**src/rtl/glitc_scaler_readout_scheduler.sv**
```systemverilog
// Update/readout sequencer for the dual trigger scaler blocks: strobes the
// scaler latch, waits out the latch latency, then streams every scaler word.
module glitc_scaler_readout_scheduler #(
    parameter int NUM_PAIRS   = 4,
    parameter int PERIOD_W    = 28,
    parameter int LATCH_DELAY = 4
) (
    input  logic                clk_i,
    input  logic                rst_i,
    input  logic [PERIOD_W-1:0] period_i,
    input  logic                force_i,
    input  logic                clear_i,
    output logic                update_o,
    output logic [7:0]          sel_o,
    input  logic [23:0]         scaler_i,
    output logic [31:0]         data_o,
    output logic                valid_o,
    input  logic                ready_i,
    output logic                busy_o,
    output logic                overflow_o
);

    localparam int NUM_WORDS = 2 * NUM_PAIRS;
    localparam logic [7:0] LAST_IDX = 8'(NUM_WORDS - 1);
    localparam int WAIT_W = (LATCH_DELAY > 1) ? $clog2(LATCH_DELAY) : 1;
    localparam logic [WAIT_W-1:0] WAIT_LOAD = WAIT_W'((LATCH_DELAY > 0) ? (LATCH_DELAY - 1) : 0);
    localparam logic [WAIT_W-1:0] WAIT_ZERO = WAIT_W'(0);
    localparam logic [WAIT_W-1:0] WAIT_ONE  = WAIT_W'(1);
    localparam logic [PERIOD_W-1:0] PERIOD_ZERO = PERIOD_W'(0);
    localparam logic [PERIOD_W-1:0] PERIOD_ONE  = PERIOD_W'(1);

    typedef enum logic [2:0] {
        ST_IDLE    = 3'd0,
        ST_UPDATE  = 3'd1,
        ST_WAIT    = 3'd2,
        ST_SELECT  = 3'd3,
        ST_PRESENT = 3'd4
    } state_t;

    state_t                state_r;
    logic [PERIOD_W-1:0]   period_cnt_r;
    logic [WAIT_W-1:0]     wait_cnt_r;
    logic [7:0]            idx_r;
    logic                  timer_fire_s;
    logic                  trigger_s;
    logic                  drop_s;

    // Trigger decode: timer and force merge into a single request.
    always_comb begin
        timer_fire_s = 1'b0;
        if ((period_cnt_r == PERIOD_ONE) && (period_i != PERIOD_ZERO)) begin
            timer_fire_s = 1'b1;
        end else begin
            timer_fire_s = 1'b0;
        end
        trigger_s = timer_fire_s | force_i;
        drop_s    = trigger_s & (state_r != ST_IDLE);
    end

    // Free-running period timer; a zero count picks up a newly enabled period.
    always_ff @(posedge clk_i) begin
        if (rst_i) begin
            period_cnt_r <= period_i;
        end else if (timer_fire_s || (period_cnt_r == PERIOD_ZERO)) begin
            period_cnt_r <= period_i;
        end else begin
            period_cnt_r <= period_cnt_r - PERIOD_ONE;
        end
    end

    // Sticky overrun flag; a drop in the same cycle beats the clear.
    always_ff @(posedge clk_i) begin
        if (rst_i) begin
            overflow_o <= 1'b0;
        end else if (drop_s) begin
            overflow_o <= 1'b1;
        end else if (clear_i) begin
            overflow_o <= 1'b0;
        end else begin
            overflow_o <= overflow_o;
        end
    end

    // Readout sequencer with registered stream outputs.
    always_ff @(posedge clk_i) begin
        if (rst_i) begin
            state_r    <= ST_IDLE;
            wait_cnt_r <= WAIT_ZERO;
            idx_r      <= 8'd0;
            update_o   <= 1'b0;
            data_o     <= 32'd0;
            valid_o    <= 1'b0;
            busy_o     <= 1'b0;
        end else begin
            update_o <= 1'b0;
            case (state_r)
                ST_IDLE: begin
                    if (trigger_s) begin
                        state_r  <= ST_UPDATE;
                        update_o <= 1'b1;
                        busy_o   <= 1'b1;
                        idx_r    <= 8'd0;
                    end else begin
                        busy_o <= 1'b0;
                    end
                end
                ST_UPDATE: begin
                    idx_r      <= 8'd0;
                    wait_cnt_r <= WAIT_LOAD;
                    if (LATCH_DELAY == 0) begin
                        state_r <= ST_SELECT;
                    end else begin
                        state_r <= ST_WAIT;
                    end
                end
                ST_WAIT: begin
                    if (wait_cnt_r == WAIT_ZERO) begin
                        state_r <= ST_SELECT;
                    end else begin
                        wait_cnt_r <= wait_cnt_r - WAIT_ONE;
                    end
                end
                ST_SELECT: begin
                    data_o  <= {idx_r, scaler_i};
                    valid_o <= 1'b1;
                    state_r <= ST_PRESENT;
                end
                ST_PRESENT: begin
                    // data_o and sel_o hold until the word is accepted.
                    if (ready_i) begin
                        valid_o <= 1'b0;
                        if (idx_r == LAST_IDX) begin
                            state_r <= ST_IDLE;
                            busy_o  <= 1'b0;
                            idx_r   <= 8'd0;
                        end else begin
                            state_r <= ST_SELECT;
                            idx_r   <= idx_r + 8'd1;
                        end
                    end else begin
                        state_r <= ST_PRESENT;
                    end
                end
                default: begin
                    state_r <= ST_IDLE;
                    valid_o <= 1'b0;
                    busy_o  <= 1'b0;
                    idx_r   <= 8'd0;
                end
            endcase
        end
    end

    assign sel_o = idx_r;

endmodule

```
**config.mk**
```make
export PLATFORM = ihp-sg13g2
export DESIGN_NAME = glitc_scaler_readout_scheduler
export DESIGN_NICKNAME = d
export VERILOG_FILES = /design/src/rtl/glitc_scaler_readout_scheduler.sv
export SDC_FILE = /design/constraint.sdc
export NUM_CORES = 1
export LEC_CHECK = 0
export ABC_CLOCK_PERIOD_IN_PS = 1900
export BUFFER_PORTS_ARGS = -buffer_cell sg13g2_buf_2
export CORE_UTILIZATION = 54
export CTS_CLUSTER_DIAMETER = 120
export DETAILED_ROUTE_END_ITERATION = 10
export MAX_ROUTING_LAYER = Metal4
export PLACE_DENSITY = 0.86
export SLEW_MARGIN = 5
export SYNTH_ARGS = -nofsm -noshare
export SYNTH_HDL_FRONTEND = slang
export SYNTH_SLANG_ARGS = --single-unit
```
**constraint.sdc**
```tcl
create_clock -name clk_i -period 1.9 [get_ports clk_i]
set_clock_uncertainty 0.15 [all_clocks]
set_input_delay 0.285 -clock clk_i [delete_from_list [all_inputs] [get_ports clk_i]]
set_output_delay 0.285 -clock clk_i [all_outputs]
set_load 0.01 [all_outputs]
```
**ihp-sg13g2_excerpts/config.mk**
```make
# Excerpt of ihp-sg13g2/config.mk
# A value set with ?= is a default, which the design's own settings replace.
export DONT_USE_CELLS += \
sg13g2_lgcp_1 \
sg13g2_sighold \
sg13g2_slgcp_1 \
sg13g2_dfrbp_2
export IO_PLACER_V ?= Metal2
export IO_PLACER_H ?= Metal3
export MIN_ROUTING_LAYER    ?= Metal2
export MAX_ROUTING_LAYER    ?= Metal5
```
**ihp-sg13g2_excerpts/tech.lef**
```lef
# Excerpt of ihp-sg13g2/lef/sg13g2_tech.lef
LAYER Metal1
  TYPE ROUTING ;
  DIRECTION HORIZONTAL ;
  PITCH 0.42 ;
  WIDTH 0.16 ;
END Metal1
LAYER Metal2
  TYPE ROUTING ;
  DIRECTION VERTICAL ;
  PITCH 0.48 ;
  WIDTH 0.20 ;
END Metal2
LAYER Metal3
  TYPE ROUTING ;
  DIRECTION HORIZONTAL ;
  PITCH 0.42 ;
  WIDTH 0.20 ;
END Metal3
LAYER Metal4
  TYPE ROUTING ;
  DIRECTION VERTICAL ;
  PITCH 0.48 ;
  WIDTH 0.20 ;
END Metal4
LAYER Metal5
  TYPE ROUTING ;
  DIRECTION HORIZONTAL ;
  PITCH 0.42 ;
  WIDTH 0.20 ;
END Metal5
# Excerpt of ihp-sg13g2/lef/sg13g2_stdcell.lef
SITE CoreSite
  CLASS CORE ;
  SIZE 0.48 BY 3.78 ;
END CoreSite
```
**ihp-sg13g2_excerpts/setRC.tcl**
```tcl
# Excerpt of ihp-sg13g2/setRC.tcl
# Resistance in kohm and capacitance in pF, per um of wire. Final timing uses extracted values instead.
set_layer_rc -layer Metal2 -resistance 2.53519E-03 -capacitance 1.69121E-04
set_layer_rc -layer Metal3 -resistance 1.54329E-03 -capacitance 1.82832E-04
set_layer_rc -layer Metal4 -resistance 6.31424E-04 -capacitance 1.66454E-04
set_layer_rc -layer Metal5 -resistance 6.84051E-04 -capacitance 8.57431E-05
set_wire_rc -signal -resistance 2.07259E-03 -capacitance 1.73072E-04
set_wire_rc -clock -resistance 2.48603E-03 -capacitance 1.44812E-04
```
**ihp-sg13g2_excerpts/cells.lib**
```liberty
/* Excerpt of the cell library that the flow read, with its values unchanged. It holds, for a
   selection of cell families, the type with the most total area after synthesis (run 1). It also
   covers part of the worst setup path after layout (run 1). Delay tables are given for some arcs of
   that path. Of an arc's conditions, only those that set its delay on the path are kept. Everything
   else is left out. */
/* ihp-sg13g2/lib/sg13g2_stdcell_typ_1p20V_25C.lib */
library (sg13g2_stdcell_typ_1p20V_25C) {
  delay_model : table_lookup;
  capacitive_load_unit (1,pf);
  leakage_power_unit : "1pW";
  time_unit : "1ns";
  voltage_unit : "1V";
  input_threshold_pct_fall : 50;
  input_threshold_pct_rise : 50;
  nom_temperature : 25;
  nom_voltage : 1.2;
  output_threshold_pct_fall : 50;
  output_threshold_pct_rise : 50;
  slew_lower_threshold_pct_fall : 20;
  slew_lower_threshold_pct_rise : 20;
  slew_upper_threshold_pct_fall : 80;
  slew_upper_threshold_pct_rise : 80;
  operating_conditions (sg13g2_stdcell_typ_1p20V_25C) {
    process : 1;
    temperature : 25;
    voltage : 1.2;
  }
  lu_table_template (TIMING_DELAY_7x7ds1) {
    variable_1 : input_net_transition;
    variable_2 : total_output_net_capacitance;
  }
  cell (sg13g2_a21oi_1) {
    area : 9.072;
    pin (Y) {
      direction : "output";
      function : "!((A1*A2)+B1)";
      timing () {
        related_pin : "A2";
        timing_sense : negative_unate;
        timing_type : combinational;
        cell_fall (TIMING_DELAY_7x7ds1) {
          index_1 ("0.0186, 0.0966, 0.174, 0.3294, 0.6408, 1.263, 2.5074");
          index_2 ("0.001, 0.0234, 0.039, 0.0648, 0.108, 0.18, 0.3");
          values ( \
            "0.0437264, 0.138243, 0.202253, 0.307777, 0.484323, 0.777835, 1.26719", \
            "0.0725252, 0.175583, 0.240124, 0.345771, 0.522307, 0.816419, 1.30523", \
            "0.0914559, 0.207923, 0.275062, 0.381905, 0.558629, 0.85247, 1.34211", \
            "0.117786, 0.261257, 0.336195, 0.449849, 0.629933, 0.924408, 1.41415", \
            "0.153592, 0.344823, 0.436272, 0.566693, 0.762833, 1.06775, 1.55973", \
            "0.200996, 0.46861, 0.587389, 0.752247, 0.983912, 1.32493, 1.84301", \
            "0.265774, 0.637842, 0.805929, 1.027, 1.32473, 1.73945, 2.33171" \
          );
        }
      }
    }
    pin (A1) {
      direction : "input";
      capacitance : 0.00301392;
    }
    pin (A2) {
      direction : "input";
      capacitance : 0.00304949;
    }
    pin (B1) {
      direction : "input";
      capacitance : 0.00287829;
    }
  }
  cell (sg13g2_buf_2) {
    area : 9.072;
    pin (X) {
      direction : "output";
      function : "A";
      timing () {
        related_pin : "A";
        timing_sense : positive_unate;
        timing_type : combinational;
        cell_fall (TIMING_DELAY_7x7ds1) {
          index_1 ("0.0186, 0.0966, 0.174, 0.3294, 0.6408, 1.263, 2.5074");
          index_2 ("0.001, 0.0468, 0.078, 0.1296, 0.216, 0.36, 0.6");
          values ( \
            "0.0610477, 0.122568, 0.157706, 0.215185, 0.311077, 0.470558, 0.736255", \
            "0.0973287, 0.160149, 0.195372, 0.252816, 0.348678, 0.508213, 0.773823", \
            "0.121182, 0.185907, 0.221283, 0.278717, 0.374545, 0.533945, 0.799671", \
            "0.154834, 0.224317, 0.259635, 0.317004, 0.4127, 0.572011, 0.837483", \
            "0.200369, 0.278554, 0.314848, 0.371552, 0.466412, 0.625818, 0.890958", \
            "0.25536, 0.348347, 0.386094, 0.442896, 0.537948, 0.696205, 0.961124", \
            "0.323575, 0.436744, 0.478766, 0.539276, 0.635419, 0.794093, 1.05872" \
          );
        }
      }
    }
    pin (A) {
      direction : "input";
      capacitance : 0.00261926;
    }
  }
  cell (sg13g2_dfrbpq_1) {
    area : 48.9888;
    cell_leakage_power : 510.516;
    pin (Q) {
      direction : "output";
      function : "IQ";
    }
    pin (CLK) {
      direction : "input";
      capacitance : 0.00276968;
    }
    pin (D) {
      direction : "input";
      capacitance : 0.00141962;
    }
    pin (RESET_B) {
      direction : "input";
      capacitance : 0.00508666;
    }
    ff (IQ,IQN) {
      clear : "RESET_B'";
      clocked_on : "CLK";
      next_state : "D";
    }
  }
  cell (sg13g2_mux2_1) {
    area : 18.144;
    cell_leakage_power : 246.339;
    pin (X) {
      direction : "output";
      function : "(!S*A0)+(S*A1)";
      timing () {
        related_pin : "S";
        timing_sense : negative_unate;
        timing_type : combinational;
        when : "(A0 * !A1)";
        cell_fall (TIMING_DELAY_7x7ds1) {
          index_1 ("0.0186, 0.0966, 0.174, 0.3294, 0.6408, 1.263, 2.5074");
          index_2 ("0.001, 0.0234, 0.039, 0.0648, 0.108, 0.18, 0.3");
          values ( \
            "0.138607, 0.204684, 0.240811, 0.299048, 0.395457, 0.555442, 0.821987", \
            "0.171992, 0.237997, 0.274246, 0.332492, 0.428918, 0.58914, 0.855724", \
            "0.193266, 0.259153, 0.295551, 0.353757, 0.450214, 0.610351, 0.876965", \
            "0.223782, 0.289763, 0.326061, 0.384371, 0.480781, 0.640974, 0.90745", \
            "0.268417, 0.334422, 0.370815, 0.429111, 0.525507, 0.685743, 0.952196", \
            "0.330238, 0.396961, 0.433315, 0.491585, 0.588106, 0.748273, 1.01484", \
            "0.412935, 0.481315, 0.517845, 0.576458, 0.672935, 0.833431, 1.0999" \
          );
        }
      }
    }
    pin (A0) {
      direction : "input";
      capacitance : 0.00278055;
    }
    pin (A1) {
      direction : "input";
      capacitance : 0.00288461;
    }
    pin (S) {
      direction : "input";
      capacitance : 0.00505031;
    }
  }
  cell (sg13g2_nand2_1) {
    area : 7.2576;
    cell_leakage_power : 81.2456;
    pin (Y) {
      direction : "output";
      function : "!(A*B)";
    }
    pin (A) {
      direction : "input";
      capacitance : 0.00288593;
    }
    pin (B) {
      direction : "input";
      capacitance : 0.00297812;
    }
  }
}
```
Cells and area after synthesis (run 1), for the excerpt's cell types
{"cell_type": "dfrbpq_1", "count": 77, "area_um2": 3772.1}
{"cell_type": "nand2_1", "count": 78, "area_um2": 566.1}
{"cell_type": "mux2_1", "count": 29, "area_um2": 526.2}
{"cell_type": "a21oi_1", "count": 44, "area_um2": 399.2}
{"cell_type": "buf_2", "count": 2, "area_um2": 18.1}
{"cell_type": "types not in the excerpt (28)", "count": 198, "area_um2": 2115.5}
{"cell_type": "all cells", "count": 428, "area_um2": 7397.2}

Worst setup path after layout (run 1), arc by arc
With extracted wires. A load is pins plus wire; the timer also models wire resistance, so a delay can differ from the table's value at that load.
{"block": "layout_launch", "path_kind": "input -> register", "input_arrival_ns": 0.2850}
{"cell_type": "dlygate4sd3_1", "arc": "A to X", "edges": "fall to fall", "input_wire_delay_ns": 0.0001, "input_transition_ns": 0.0002, "load_pF": 0.0067, "cell_delay_ns": 0.3688, "out_arrival_ns": 0.6539}
{"cell_type": "buf_2", "arc": "A to X", "edges": "fall to fall", "input_wire_delay_ns": 0.0001, "input_transition_ns": 0.0472, "load_pF": 0.0132, "cell_delay_ns": 0.0908, "out_arrival_ns": 0.7448}
{"cell_type": "nor4_1", "arc": "B to Y", "edges": "fall to rise", "input_wire_delay_ns": 0.0002, "input_transition_ns": 0.0331, "load_pF": 0.0050, "cell_delay_ns": 0.1639, "out_arrival_ns": 0.9089}
{"cell_type": "and3_1", "arc": "C to X", "edges": "rise to rise", "input_wire_delay_ns": 0.0001, "input_transition_ns": 0.1429, "load_pF": 0.0153, "cell_delay_ns": 0.1932, "out_arrival_ns": 1.1022}
{"cell_type": "a21oi_1", "arc": "A2 to Y", "edges": "rise to fall", "input_wire_delay_ns": 0.0003, "input_transition_ns": 0.0790, "load_pF": 0.0074, "cell_delay_ns": 0.0951, "out_arrival_ns": 1.1977}
{"cell_type": "a221oi_1", "arc": "B2 to Y", "edges": "fall to rise", "input_wire_delay_ns": 0.0000, "input_transition_ns": 0.0678, "load_pF": 0.0096, "cell_delay_ns": 0.2026, "out_arrival_ns": 1.4003}
{"cell_type": "buf_8", "arc": "A to X", "edges": "rise to rise", "input_wire_delay_ns": 0.0001, "input_transition_ns": 0.1829, "load_pF": 0.0332, "cell_delay_ns": 0.1333, "out_arrival_ns": 1.5338}
{"cell_type": "buf_4", "arc": "A to X", "edges": "rise to rise", "input_wire_delay_ns": 0.0007, "input_transition_ns": 0.0365, "load_pF": 0.0606, "cell_delay_ns": 0.1286, "out_arrival_ns": 1.6630}
{"cell_type": "mux2_1", "arc": "S to X", "edges": "rise to fall", "input_wire_delay_ns": 0.0009, "input_transition_ns": 0.0752, "load_pF": 0.0148, "cell_delay_ns": 0.2035, "out_arrival_ns": 1.8674}
{"block": "layout_path_end", "t_arrival_ns": 1.8677, "required_time_ns": 1.9592, "path_slack_ns": 0.0915}

==> impl.org, run 1 <==
** Drt
- Number of design-rule violations left by the first detailed-router iteration :: 332
- Via count of the routed design :: 3,870
- The first detailed-routing pass ran for 5 iterations.
- Dividing the detail-routed via count by the number of cells gives 5.67.
- After detailed routing, the average wire length per cell comes to 24.3 um.
- The count of nets left with antenna violations once routing finished came out at 0.
- Drc violations :: 0
- Wires add up to 16,600 um.

** Power
- Across the VDD grid, the largest voltage drop is 4.60 mV.
- Leakage :: 272 nW
- Total power density per cell area :: 405 mW/mm^2

** Timing
- Setup repair after global routing left no endpoint under its margin.
- At the pin with the least slew margin, the transition time is 0.298 ns.
- The max-fanout violation count was 1.
- The final-report hold violation count came to 0.
- The final critical path takes up 95.2% of the cycle.
- The final count of pins violating max slew came to 0.
- Setup violations remaining at the end of the flow were counted as 0.
- For this run, the top clock speed supported by timing is 0.553 GHz.
- The smallest clock period supported by the final layout is computed as 1.81 ns.
- Max transition margin :: 88.1%
- In the final timing run, aggregate negative setup slack is 0 ns.

** Die
- Placeable Area :: 0.0132 mm^2
- From left edge to right edge, the die measures 152 um.
- The floorplan step defined a die boundary enclosing 0.0231 mm^2.
- Taps Inserted :: 0
- DIE HEIGHT :: 152 um
- Once the floorplan was initialized, standard cells occupied 55.9% of the core.
- For this design the top-level I/O count stands at 101.
- In this run the core area contains 30 standard-cell rows.

** Layout
- Post-synthesis to final-layout area growth :: 36.7%
- N_diodes :: 0
- Core Util, Final :: 76.5%
- The final layout contains 738 nets.
- Share of layout cells above drive strength 1 :: 19.8%

** Worst setup path
- STA puts the critical path data arrival time at 1.87 ns.
- Largest stage delay on the critical path :: 0.37 ns
- Cell type group with the largest total delay on the critical path :: buffers and inverters
- The number of buffers and inverters on the critical path is 4.
- The most critical setup path has its startpoint at period_i[26].
- CP cell instances :: dlygate4sd3_1 > buf_2 > nor4_1 > and3_1 > a21oi_1 > a221oi_1 > buf_8 > buf_4 > mux2_1
- The largest individual stage delay along the critical path comes from the cell sg13g2_dlygate4sd3_1.
- The startpoint identified for the worst register-to-register timing path is period_cnt_r[13]$_DFF_P_.
- Worst Setup Path Type :: in2reg
- The worst setup path is captured at a flop.
- The worst setup path is launched from an input port.
- Along the worst path, the maximum fanout reaches 8.
- Worst endpoint required time :: 1.96 ns

** Clock tree
- Number of buffers created by CTS :: 17
- TritonCTS built the clock tree.
- Max Root-Sink Buffers :: 2
- Clock tree root driver cell :: sg13g2_buf_4
- After clock tree synthesis, the clock-pin slew on the worst setup and hold paths is 0.04 ns.
- Total clock sinks :: 77
- The H-tree was split into 4 levels.
- At the later pin of the worst-skew pair, clock insertion delay measures 0.34 ns.

** Global routing
- Global-route usage over all layers :: 13.1%
- Largest net degree at the start of global routing :: 17
- Global route overflow :: 0
- The via count of the first global-routing pass is 3,780.
- Number of antenna violations at the first check in global routing :: 0
- The first global-routing pass estimated 25,100 um of wire.

** Synth
- Synthesis handed over a netlist of 428 instances.
- Yosys instantiated no cell more often than sg13g2_nand2_1.
- Leading cell types by count after synthesis :: sg13g2_nand2_1, sg13g2_dfrbpq_1, sg13g2_a21oi_1
- For this run, the leading register cell type out of synthesis is sg13g2_dfrbpq_1.
- After synthesis, the largest area contributor takes up 51.0% of total cell area.
- The synthesized netlist occupies a cell area of 0.00740 mm^2.
- Summing the sequential cell areas from Yosys gives 51.0% of the chip area.
- Yosys top cell by area :: sg13g2_dfrbpq_1
- Number of different library cells in the post-synthesis netlist :: 33
- The synthesized design contains 77 register bits.
- Yosys warning total :: 1
- Top area cells in the synthesized netlist :: sg13g2_dfrbpq_1, sg13g2_nand2_1, sg13g2_mux2_1, sg13g2_a21oi_1, sg13g2_o21ai_1
- Avg Inst Size Synth :: 17.3 um^2

** Flow run
- Max-cap violations in this run came to 0.

** Run status
- The final reports fail on fanout limit.
- The run finished, with violations left.

** Placement
- Routability-driven placement finished with a final weighted congestion of 0.680.
- Detail Placement HPWL :: 11,500 um
- Port buffering added 100 buffers.

** Worst hold path
- The path class of the tightest hold or removal check is in2reg.
- The startpoint identified for the worst hold timing path is period_i[27].
==> routing by layer <==
metal	wire [um]	global-route usage, %	up-vias
Metal4	799	0.196	0
Metal3	5830	11.9	143
Metal1	-	-	1992
Metal5	0	-	-
Metal2	9960	27.6	1735
==> timing repair <==
| item | in CTS | in global routing |
|---|---|---|
| setup endpoints to repair | 0 | 18 |
| endpoints found under the hold margin | 43 | 8 |
| setup buffers | 0 | 1 |
| hold buffers | 42 | 8 |
| resized for setup | 0 | 6 |
==> cell usage in the layout, fill, tap and decap left out <==
cell	count
sg13g2_nor4_2	9
sg13g2_nor2_2	1
sg13g2_nor2b_1	8
sg13g2_or2_1	5
sg13g2_nand4_1	4
sg13g2_a221oi_1	10
sg13g2_inv_1	16
sg13g2_nor3_1	13
sg13g2_buf_4	2
sg13g2_buf_2	105
sg13g2_a22oi_1	3
sg13g2_a21o_1	5
sg13g2_or4_1	3
sg13g2_o21ai_1	23
sg13g2_and2_1	1
sg13g2_nand2b_1	8
sg13g2_nor4_1	13
sg13g2_xor2_1	12
sg13g2_and3_1	3
sg13g2_nand3_1	6
sg13g2_nand2_2	1
sg13g2_buf_8	17
sg13g2_tiehi	77
sg13g2_mux2_1	29
sg13g2_and4_1	4
sg13g2_nand3b_1	2
sg13g2_buf_1	30
sg13g2_dlygate4sd3_1	50
sg13g2_nor2_1	15
sg13g2_xnor2_1	7
sg13g2_dfrbpq_1	77
sg13g2_nand2_1	78
sg13g2_a21oi_1	44
sg13g2_or3_1	1
==> worst paths after layout <==
check | slack (ns) | end | depth (start not counted)
hold / removal | 0.01 | period_cnt_r[27]$_DFF_P_ | 3
hold reg to reg | 0.15 | data_o[26]$_SDFFE_PP0P_ | 2
setup reg to reg | 0.24 | sel_o[5]$_SDFFE_PP0P_ | 7
setup / recovery | 0.09 | period_cnt_r[14]$_DFF_P_ | 9
==> kinds of logic (layout without fill, tap and decap cells) <==
| family | Yosys count | in the layout | synth area share, % |
|---|---|---|---|
| DFF | 77 | 77 | 51.0 |
| muxes | 29 | 29 | 7.11 |
| AOI/OAI and AO/OA | 85 | 85 | 11.5 |
| buffers and inverters | 42 | 220 | 5.32 |
| and+or+nand+nor | 175 | 175 | 21.3 |
| other | 1 | 77 | 0.0981 |
| xor gates and xnor gates | 19 | 19 | 3.73 |
==> worst reg2reg max path: cells and delay by family, from the launching register on <==
family / cells / stage delay (ns)
AND/OR/NAND/NOR: 3 / 0.53
flip-flops: 1 / 0.25
buffers and inverters: 2 / 0.33
AO/OA/AOI/OAI: 2 / 0.26
==> metrics by stage <==
| stage | cell area, um^2 | power (mW) | hold slack (ns) | setup WS (ns) | instances |
|---|---|---|---|---|---|
| 4_1_cts | 9920 | 4.06 | 0.0000670 | 0.0847 | 673 |
| 3_3_place_gp | 8820 | 2.94 | 0.134 | 0.190 | 611 |
| 3_5_place_dp | 8820 | 2.96 | 0.141 | 0.0989 | 611 |
| 5_1_grt | 10100 | 4.24 | 0.00451 | 0.00362 | 682 |
| 6_report | 10100 | 4.10 | 0.0124 | 0.0915 | 682 |
| 2_1_floorplan | 7950 | 2.80 | 0.146 | 0.396 | 504 |
==> power by group <==
part,internal (mW),switching (mW)
clock network,0.639,0.429
registers,2.36,0.0893
logic,0.277,0.298
==> state kept, by name, indices dropped and copies added, names as in the netlist, 2 cells and up <==
name          flops
period_cnt_r     28
wait_cnt_r        2
state_r           3
data_o           32
sel_o             8
==> layout make-up <==
cell class                      instances  area (um^2)
Clock buffer                           17          392
Clock inverter                          3         16.3
Fill cell                             529         3110
Inverter                               13         70.8
Multi-Input combinational cell        308         3280
Sequential cell                        77         3770
Tie cell                               77          559
Timing Repair Buffer                  187         2020
(Power assumes the default switching activity.)
==> run 2, diff against run 1 <==
==> constraint.sdc (replaced) <==
create_clock -name clk_i -period 1.9 [get_ports clk_i]
set_clock_uncertainty 0.15 [all_clocks]
set_input_delay 0.38 -clock clk_i [delete_from_list [all_inputs] [get_ports clk_i]]
set_output_delay 0.38 -clock clk_i [all_outputs]
set_load 0.01 [all_outputs]
==> run 2 against run 1 <==
Net effect: the run still ends with fanout limit unresolved; clock power barely moved; count of clock-buffer cells in the layout unchanged; critical path depth is 2 lower; via count decreased by 8.1%; wire length fell by 11%; first-iteration DRC count down 42%; utilization decreased by 6.9 points; design area is 9.0% lower.
==> impl.org, run 2 (synthesized netlist as in run 1, its figures left out) <==
** Layout
- Fill cell instance count of the final layout :: 629
- Most frequent cells in the layout :: sg13g2_buf_2, sg13g2_nand2_1, sg13g2_dfrbpq_1, sg13g2_tiehi, sg13g2_a21oi_1
- Sequential cell area :: 0.00377 mm^2
- Share of layout cells above drive strength 1 :: 20.3%
- Leading cell type in the layout, fill and taps excluded :: sg13g2_buf_2
- Post-synthesis to final-layout area growth :: 24.4%
- Core Util, Final :: 69.6%
- Summing all multi-input logic gate instances after layout gives 0.00322 mm^2.
- At the end of the flow, the number of nets in the layout was 686.
- N_diodes :: 0
- Number of flip-flops in the largest register :: 32
- data_o holds more flip-flops than any other register.

** Timing
- The final count of pins violating max slew is 0.
- Setup repair after global routing missed its margin :: false
- Total negative slack :: 0 ns
- The worst path needs 1.71 ns of the cycle, external delays included.
- Setup violations remaining at the end of the flow were counted as 0.
- Of the available clock period, the critical path in the final layout requires 89.7%.
- Max transition margin :: 87.3%
- At the pin with the least slew margin, the transition time is 0.317 ns.
- Crit path setup slack, layout :: 0.195 ns
- Final count of hold timing violations :: 0
- Upper clock frequency limit :: 0.586 GHz
- Worst hold margin :: 0.0698 ns
- Pins over their fanout limit :: 1

** Drt
- First-pass detailed-route iteration total :: 4
- Total length of routed wires :: 14,800 um
- Via density :: 5.65
- Signal routing reaches up to Metal4.
- In the detailed route, the total length drawn on Metal4 is 627 um.
- For this block, the initial DRC count from the detailed router was 192.
- In the detailed route, the total length drawn on Metal3 is 5640 um.
- Detailed-routing wirelength on Metal2 :: 8500 um
- After detailed routing, the average wire length per cell comes to 23.4 um.
- Drc violations :: 0
- Via count of the routed design :: 3,557
- ANT nets after route :: 0

** Worst setup path
- STA classifies the critical path endpoint as a flop.
- The most critical setup path has its startpoint at period_cnt_r[17]$_DFF_P_.
- STA classifies the critical path startpoint as a flop.
- In this run the worst path has a maximum fanout of 8.
- Data arrival time at the worst-slack endpoint :: 1.77 ns
- In this run the critical register-to-register path is launched from period_cnt_r[17]$_DFF_P_.
- Worst endpoint required time :: 1.96 ns
- The setup path with the least slack is of type reg2reg.

** Power
- Total power density per cell area :: 435 mW/mm^2
- Leakage :: 302 nW
- IR analysis of the VDD net gives a maximum drop of 8.32 mV.

** Die
- After floorplanning, the core was divided into 30 placement rows.
- Placeable Area :: 0.0132 mm^2
- DIE HEIGHT :: 152 um
- The floorplan step defined a die boundary enclosing 0.0231 mm^2.
- 101 I/O pins were placed.
- Initial core utilization :: 55.9%
- Width of the die :: 152 um
- Across the placement rows, the number of tap cells is 0.

** Run status
- The flow ran to the end, but the final reports show violations.
- The checks that failed: fanout limit.

** Clock tree
- Total clock sinks :: 77
- Clock transition at the register clock pins on the worst setup and hold paths after CTS :: 0.03 ns
- Max Root-Sink Buffers :: 2
- Hold-fix buffer count after cts :: 0
- Counting the buffers created by CTS gives 17.
- Once the clock tree was built, the resizer swapped 0 gates to a different size.
- Number of H-tree branching levels :: 4
- Setup bufs post-CTS :: 0
- The tree is rooted in a sg13g2_buf_4.
- TritonCTS clock tree :: done
- The later pin in the worst-skew pair is clocked with a latency of 0.33 ns.

** Placement
- Once detailed placement completed, the half-perimeter wirelength came to 11,800 um.
- Before CTS, the worst setup slack after placement is -0.00576 ns.
- Number of buffers inserted by port buffering :: 100
- Final Wtd Congestion :: 0.679

** Worst hold path
- Type of the worst min-delay path :: in2reg
- The worst hold path begins at scaler_i[6].

** Global routing
- The via count of the first global-routing pass was 3,580.
- Global route overflow :: 0
- Largest net degree at the start of global routing :: 17
- The first global-routing pass estimated 23,400 um of wire.
- Global routing used 12.4% of the available tracks across all layers.
- The number of antenna violations at the first check in global routing was 0.

** Flow run
- The tool flagged a number of max-cap violations equal to 0.
-- run 2: changes by cell type in the layout (fill, tap and decap cells not counted), sizes merged --
cell and delta:
buf -2, dlygate4sd3 -50
-- run 2: critical path, cell delays in order, from the launching register on --
cell             delay, ns
sg13g2_dfrbpq_1       0.21
sg13g2_nor4_2         0.30
sg13g2_nand4_1        0.22
sg13g2_nor2_2         0.14
sg13g2_a221oi_1       0.12
sg13g2_buf_2          0.14
sg13g2_buf_2          0.15
sg13g2_mux2_1         0.16
-- run 2: cell type report --
cell class,count,share of cell area (%)
inverters,13,0.769
tie cells,77,6.07
repair buffers,135,12.7
clock buffers,17,4.26
clock inverters,3,0.177
multi-input cells,308,35.0
flip-flops and latches,77,41.0
-- run 2: path summary, 6_finish.rpt --
path                                    to  slack (ns)  depth (start not counted)
hold / removal      data_o[6]$_SDFFE_PP0P_        0.07                          3
setup / recovery  period_cnt_r[13]$_DFF_P_        0.19                          7
hold reg to reg    data_o[29]$_SDFFE_PP0P_        0.15                          2
setup reg to reg  period_cnt_r[13]$_DFF_P_        0.19                          7
-- run 2: layer usage --
metal   GRT usage, %  vias up
Metal3          11.8      120
Metal1             -     1887
Metal4        0.0393        0
Metal5             -        -
Metal2          25.5     1550
-- run 2: where the power goes --
| part | switching [mW] | internal, mW | total [mW] |
|---|---|---|---|
| Clock | 0.416 | 0.638 | 1.05 |
| Sequential | 0.0856 | 2.36 | 2.45 |
| Combinational | 0.286 | 0.218 | 0.504 |
| Total | 0.788 | 3.22 | 4.01 |
-- run 2: stage by stage --
stage | instance area, um^2 | total power, mW | instances
after floorplan | 7950 | 2.80 | 504
after global placement | 8800 | 2.94 | 610
after detailed placement | 8800 | 2.96 | 610
after CTS | 9200 | 4.03 | 630
after global routing | 9200 | 4.18 | 630
final | 9200 | 4.01 | 630
==> run 3, diff against run 2 <==
--- a/config.mk
+++ b/config.mk
@@ -7,11 +7,11 @@
 export LEC_CHECK = 0
 export ABC_CLOCK_PERIOD_IN_PS = 1900
 export BUFFER_PORTS_ARGS = -buffer_cell sg13g2_buf_2
-export CORE_UTILIZATION = 54
+export CORE_UTILIZATION = 47
 export CTS_CLUSTER_DIAMETER = 120
 export DETAILED_ROUTE_END_ITERATION = 10
 export MAX_ROUTING_LAYER = Metal4
-export PLACE_DENSITY = 0.86
+export PLACE_DENSITY = 0.77
 export SLEW_MARGIN = 5
 export SYNTH_ARGS = -nofsm -noshare
 export SYNTH_HDL_FRONTEND = slang
==> run 3 against run 2 <==
Net effect: the flow still finishes with violations (fanout limit); power is 0.17% higher; first-iteration DRC count rose by 33%; via count decreased by 0.73%; wire length decreased by 0.26%; utilization shrank 8.5 points; worst hold slack got worse by 0.0055 ns; count of clock-buffer cells in the layout stayed put; sequential share of layout area decreased by 0.089 points; largest power group unchanged.
==> impl.org, run 3 (synthesized netlist as in run 1, its figures left out) <==
** Global routing
- Global-route wire length before repair :: 23,900 um
- Largest net degree at the start of global routing :: 17
- Global-route usage over all layers :: 11.1%
- Global routing finished with a remaining overflow of 0.
- The via count of the first global-routing pass is 3,681.
- Number of antenna violations at the first check in global routing :: 0

** Layout
- Top register by number of flip-flops :: data_o
- Area of the multi-input gates :: 0.00324 mm^2
- Sequential cell area :: 0.00377 mm^2
- Most frequent cells in the layout :: sg13g2_buf_2, sg13g2_nand2_1, sg13g2_dfrbpq_1, sg13g2_tiehi, sg13g2_a21oi_1
- Post-synthesis to final-layout area growth :: 24.7%
- The repair_antennas step left the layout with diodes totalling 0.
- Share of layout cells above drive strength 1 :: 20.7%
- Leading cell type in the layout, fill and taps excluded :: sg13g2_buf_2
- Fill cell instance count of the final layout :: 804
- The register with the most flip-flops in the layout has 32 of them.
- The final layout contains 683 nets.
- The finished layout holds 627 standard cells, fillers aside.

** Clock tree
- Clock transition at the register clock pins on the worst setup and hold paths after CTS :: 0.03 ns
- Clock tree root driver cell :: sg13g2_buf_4
- Setup bufs post-CTS :: 0
- At the later pin of the worst-skew pair, clock insertion delay measures 0.33 ns.
- For this design, the CTS-stage hold fixing added 0 buffers.
- The longest clock path from root to sink contains 2 buffers.
- Total clock sinks :: 77
- In this run, CTS created clock tree buffers numbering 17.
- In this run the number of H-tree levels came out at 4.
- Post-CTS sizing :: 0
- TritonCTS clock tree :: done

** Placement
- Detailed placement ended at an HPWL of 11,900 um.
- Cell total after placement :: 607
- Number of buffers inserted by port buffering :: 100
- Prior to clock tree synthesis, the placed netlist has a worst setup slack of -0.0237 ns.
- Routability-driven placement finished with a final weighted congestion of 0.639.

** Drt
- Routed len/inst :: 23.5 um
- Sum of Metal3 wire segment lengths after detailed routing :: 6060 um
- The routed layout has 3,531 vias.
- Detailed-routing wirelength on Metal2 :: 8240 um
- In the detailed route, the total length drawn on Metal4 is 422 um.
- The detail route stage leaves a number of antenna-violating nets equal to 0.
- Drc violations :: 0
- For this block, the initial DRC count from the detailed router was 256.
- Via density :: 5.63
- For this run, the detailed router's first-pass iteration total came to 4.
- DR top layer :: Metal4
- Wires add up to 14,700 um.

** Die
- The floorplan step set the die height to 160 um.
- The floorplan has 32 rows.
- The total area inside the core boundary comes to 0.0151 mm^2.
- The floorplan step defined a die boundary enclosing 0.0257 mm^2.
- Once the floorplan was initialized, standard cells occupied 49.0% of the core.
- In this run the horizontal extent of the chip is 160 um.
- In this run the count of I/O pins placed on the die edge is 101.
- The flow inserted 0 tap cells.

** Timing
- Setup violations remaining at the end of the flow were counted as 0.
- Shortest period the worst path allows :: 1.67 ns
- Max transition margin :: 87.9%
- After routing, the total negative slack on setup checks comes to 0 ns.
- Final worst-path cycle share :: 87.7%
- Final hold analysis gives a worst-case slack of 0.0642 ns.
- Setup repair after global routing missed its margin :: false
- The max-fanout violation count came to 1.
- Crit path setup slack, layout :: 0.234 ns
- Transition at the pin with the smallest max-transition slack :: 0.303 ns
- The final-report hold violation count is 0.
- Upper clock frequency limit :: 0.600 GHz
- The final count of pins violating max slew is 0.

** Run status
- Violated checks :: fanout limit
- The run finished, with violations left.

** Worst hold path
- The path class of the tightest hold or removal check is in2reg.

** Worst setup path
- Maximum fanout count along the critical path :: 8
- STA classifies the critical path endpoint as a flop.
- Setup crit start kind :: flop
- Data arrival time at the worst-slack endpoint :: 1.73 ns
- Data on the critical path is required at its endpoint by 1.97 ns.
- Worst Setup Path Type :: reg2reg
- Reg2Reg Setup Slack :: 0.23 ns

** Power
- Summed over all cells, the static leakage comes to 412 nW.
- Peak supply drop :: 8.43 mV
- Total power density per cell area :: 435 mW/mm^2

** Flow run
- Across the run, the number of max-cap violations was 0.
==> run 3: critical path: stages, from the launching register on <==
cell and delay, ns:
sg13g2_dfrbpq_1 0.21, sg13g2_nor4_2 0.27, sg13g2_nand4_1 0.21, sg13g2_a21oi_1 0.15, sg13g2_a221oi_1 0.12, sg13g2_buf_2 0.18
sg13g2_buf_8 0.12, sg13g2_mux2_1 0.13
==> run 3: worst paths after layout <==
path	startpoint	end	cells after the start
worst min-delay path	scaler_i[1]	data_o[1]$_SDFFE_PP0P_	3
worst max-delay path	period_cnt_r[6]$_DFF_P_	period_cnt_r[8]$_DFF_P_	7
worst max register to register	period_cnt_r[6]$_DFF_P_	period_cnt_r[8]$_DFF_P_	7
worst min register to register	overflow_o$_SDFFE_PP0P_	overflow_o$_SDFFE_PP0P_	2
==> run 3: through the flow <==
stage	instance area [um^2]	utilization [%]	total power, mW
6_report	9220	61.1	4.01
5_1_grt	9220	61.1	4.19
3_5_place_dp	8810	58.3	2.97
3_3_place_gp	8810	58.3	2.95
4_1_cts	9210	61.0	4.04
2_1_floorplan	7950	-	2.80
==> run 3: area by class of cell <==
type / instances / share of cell area [%]
clock buffers: 17 / 4.25
multi-input cells: 308 / 35.1
flip-flops and latches: 77 / 40.9
inverters: 13 / 0.767
repair buffers: 132 / 12.8
tie cells: 77 / 6.06
clock inverters: 3 / 0.177
==> run 3: where the power goes <==
part | switching (mW) | total [mW] | internal (mW)
registers | 0.0882 | 2.45 | 2.36
logic | 0.282 | 0.504 | 0.222
clock network | 0.420 | 1.06 | 0.639
==> run 3: layer usage <==
layer | track usage (%) | vias up
Metal1 | - | 1882
Metal2 | 21.3 | 1577
Metal3 | 11.8 | 72
Metal4 | 0.123 | 0
Metal5 | - | -
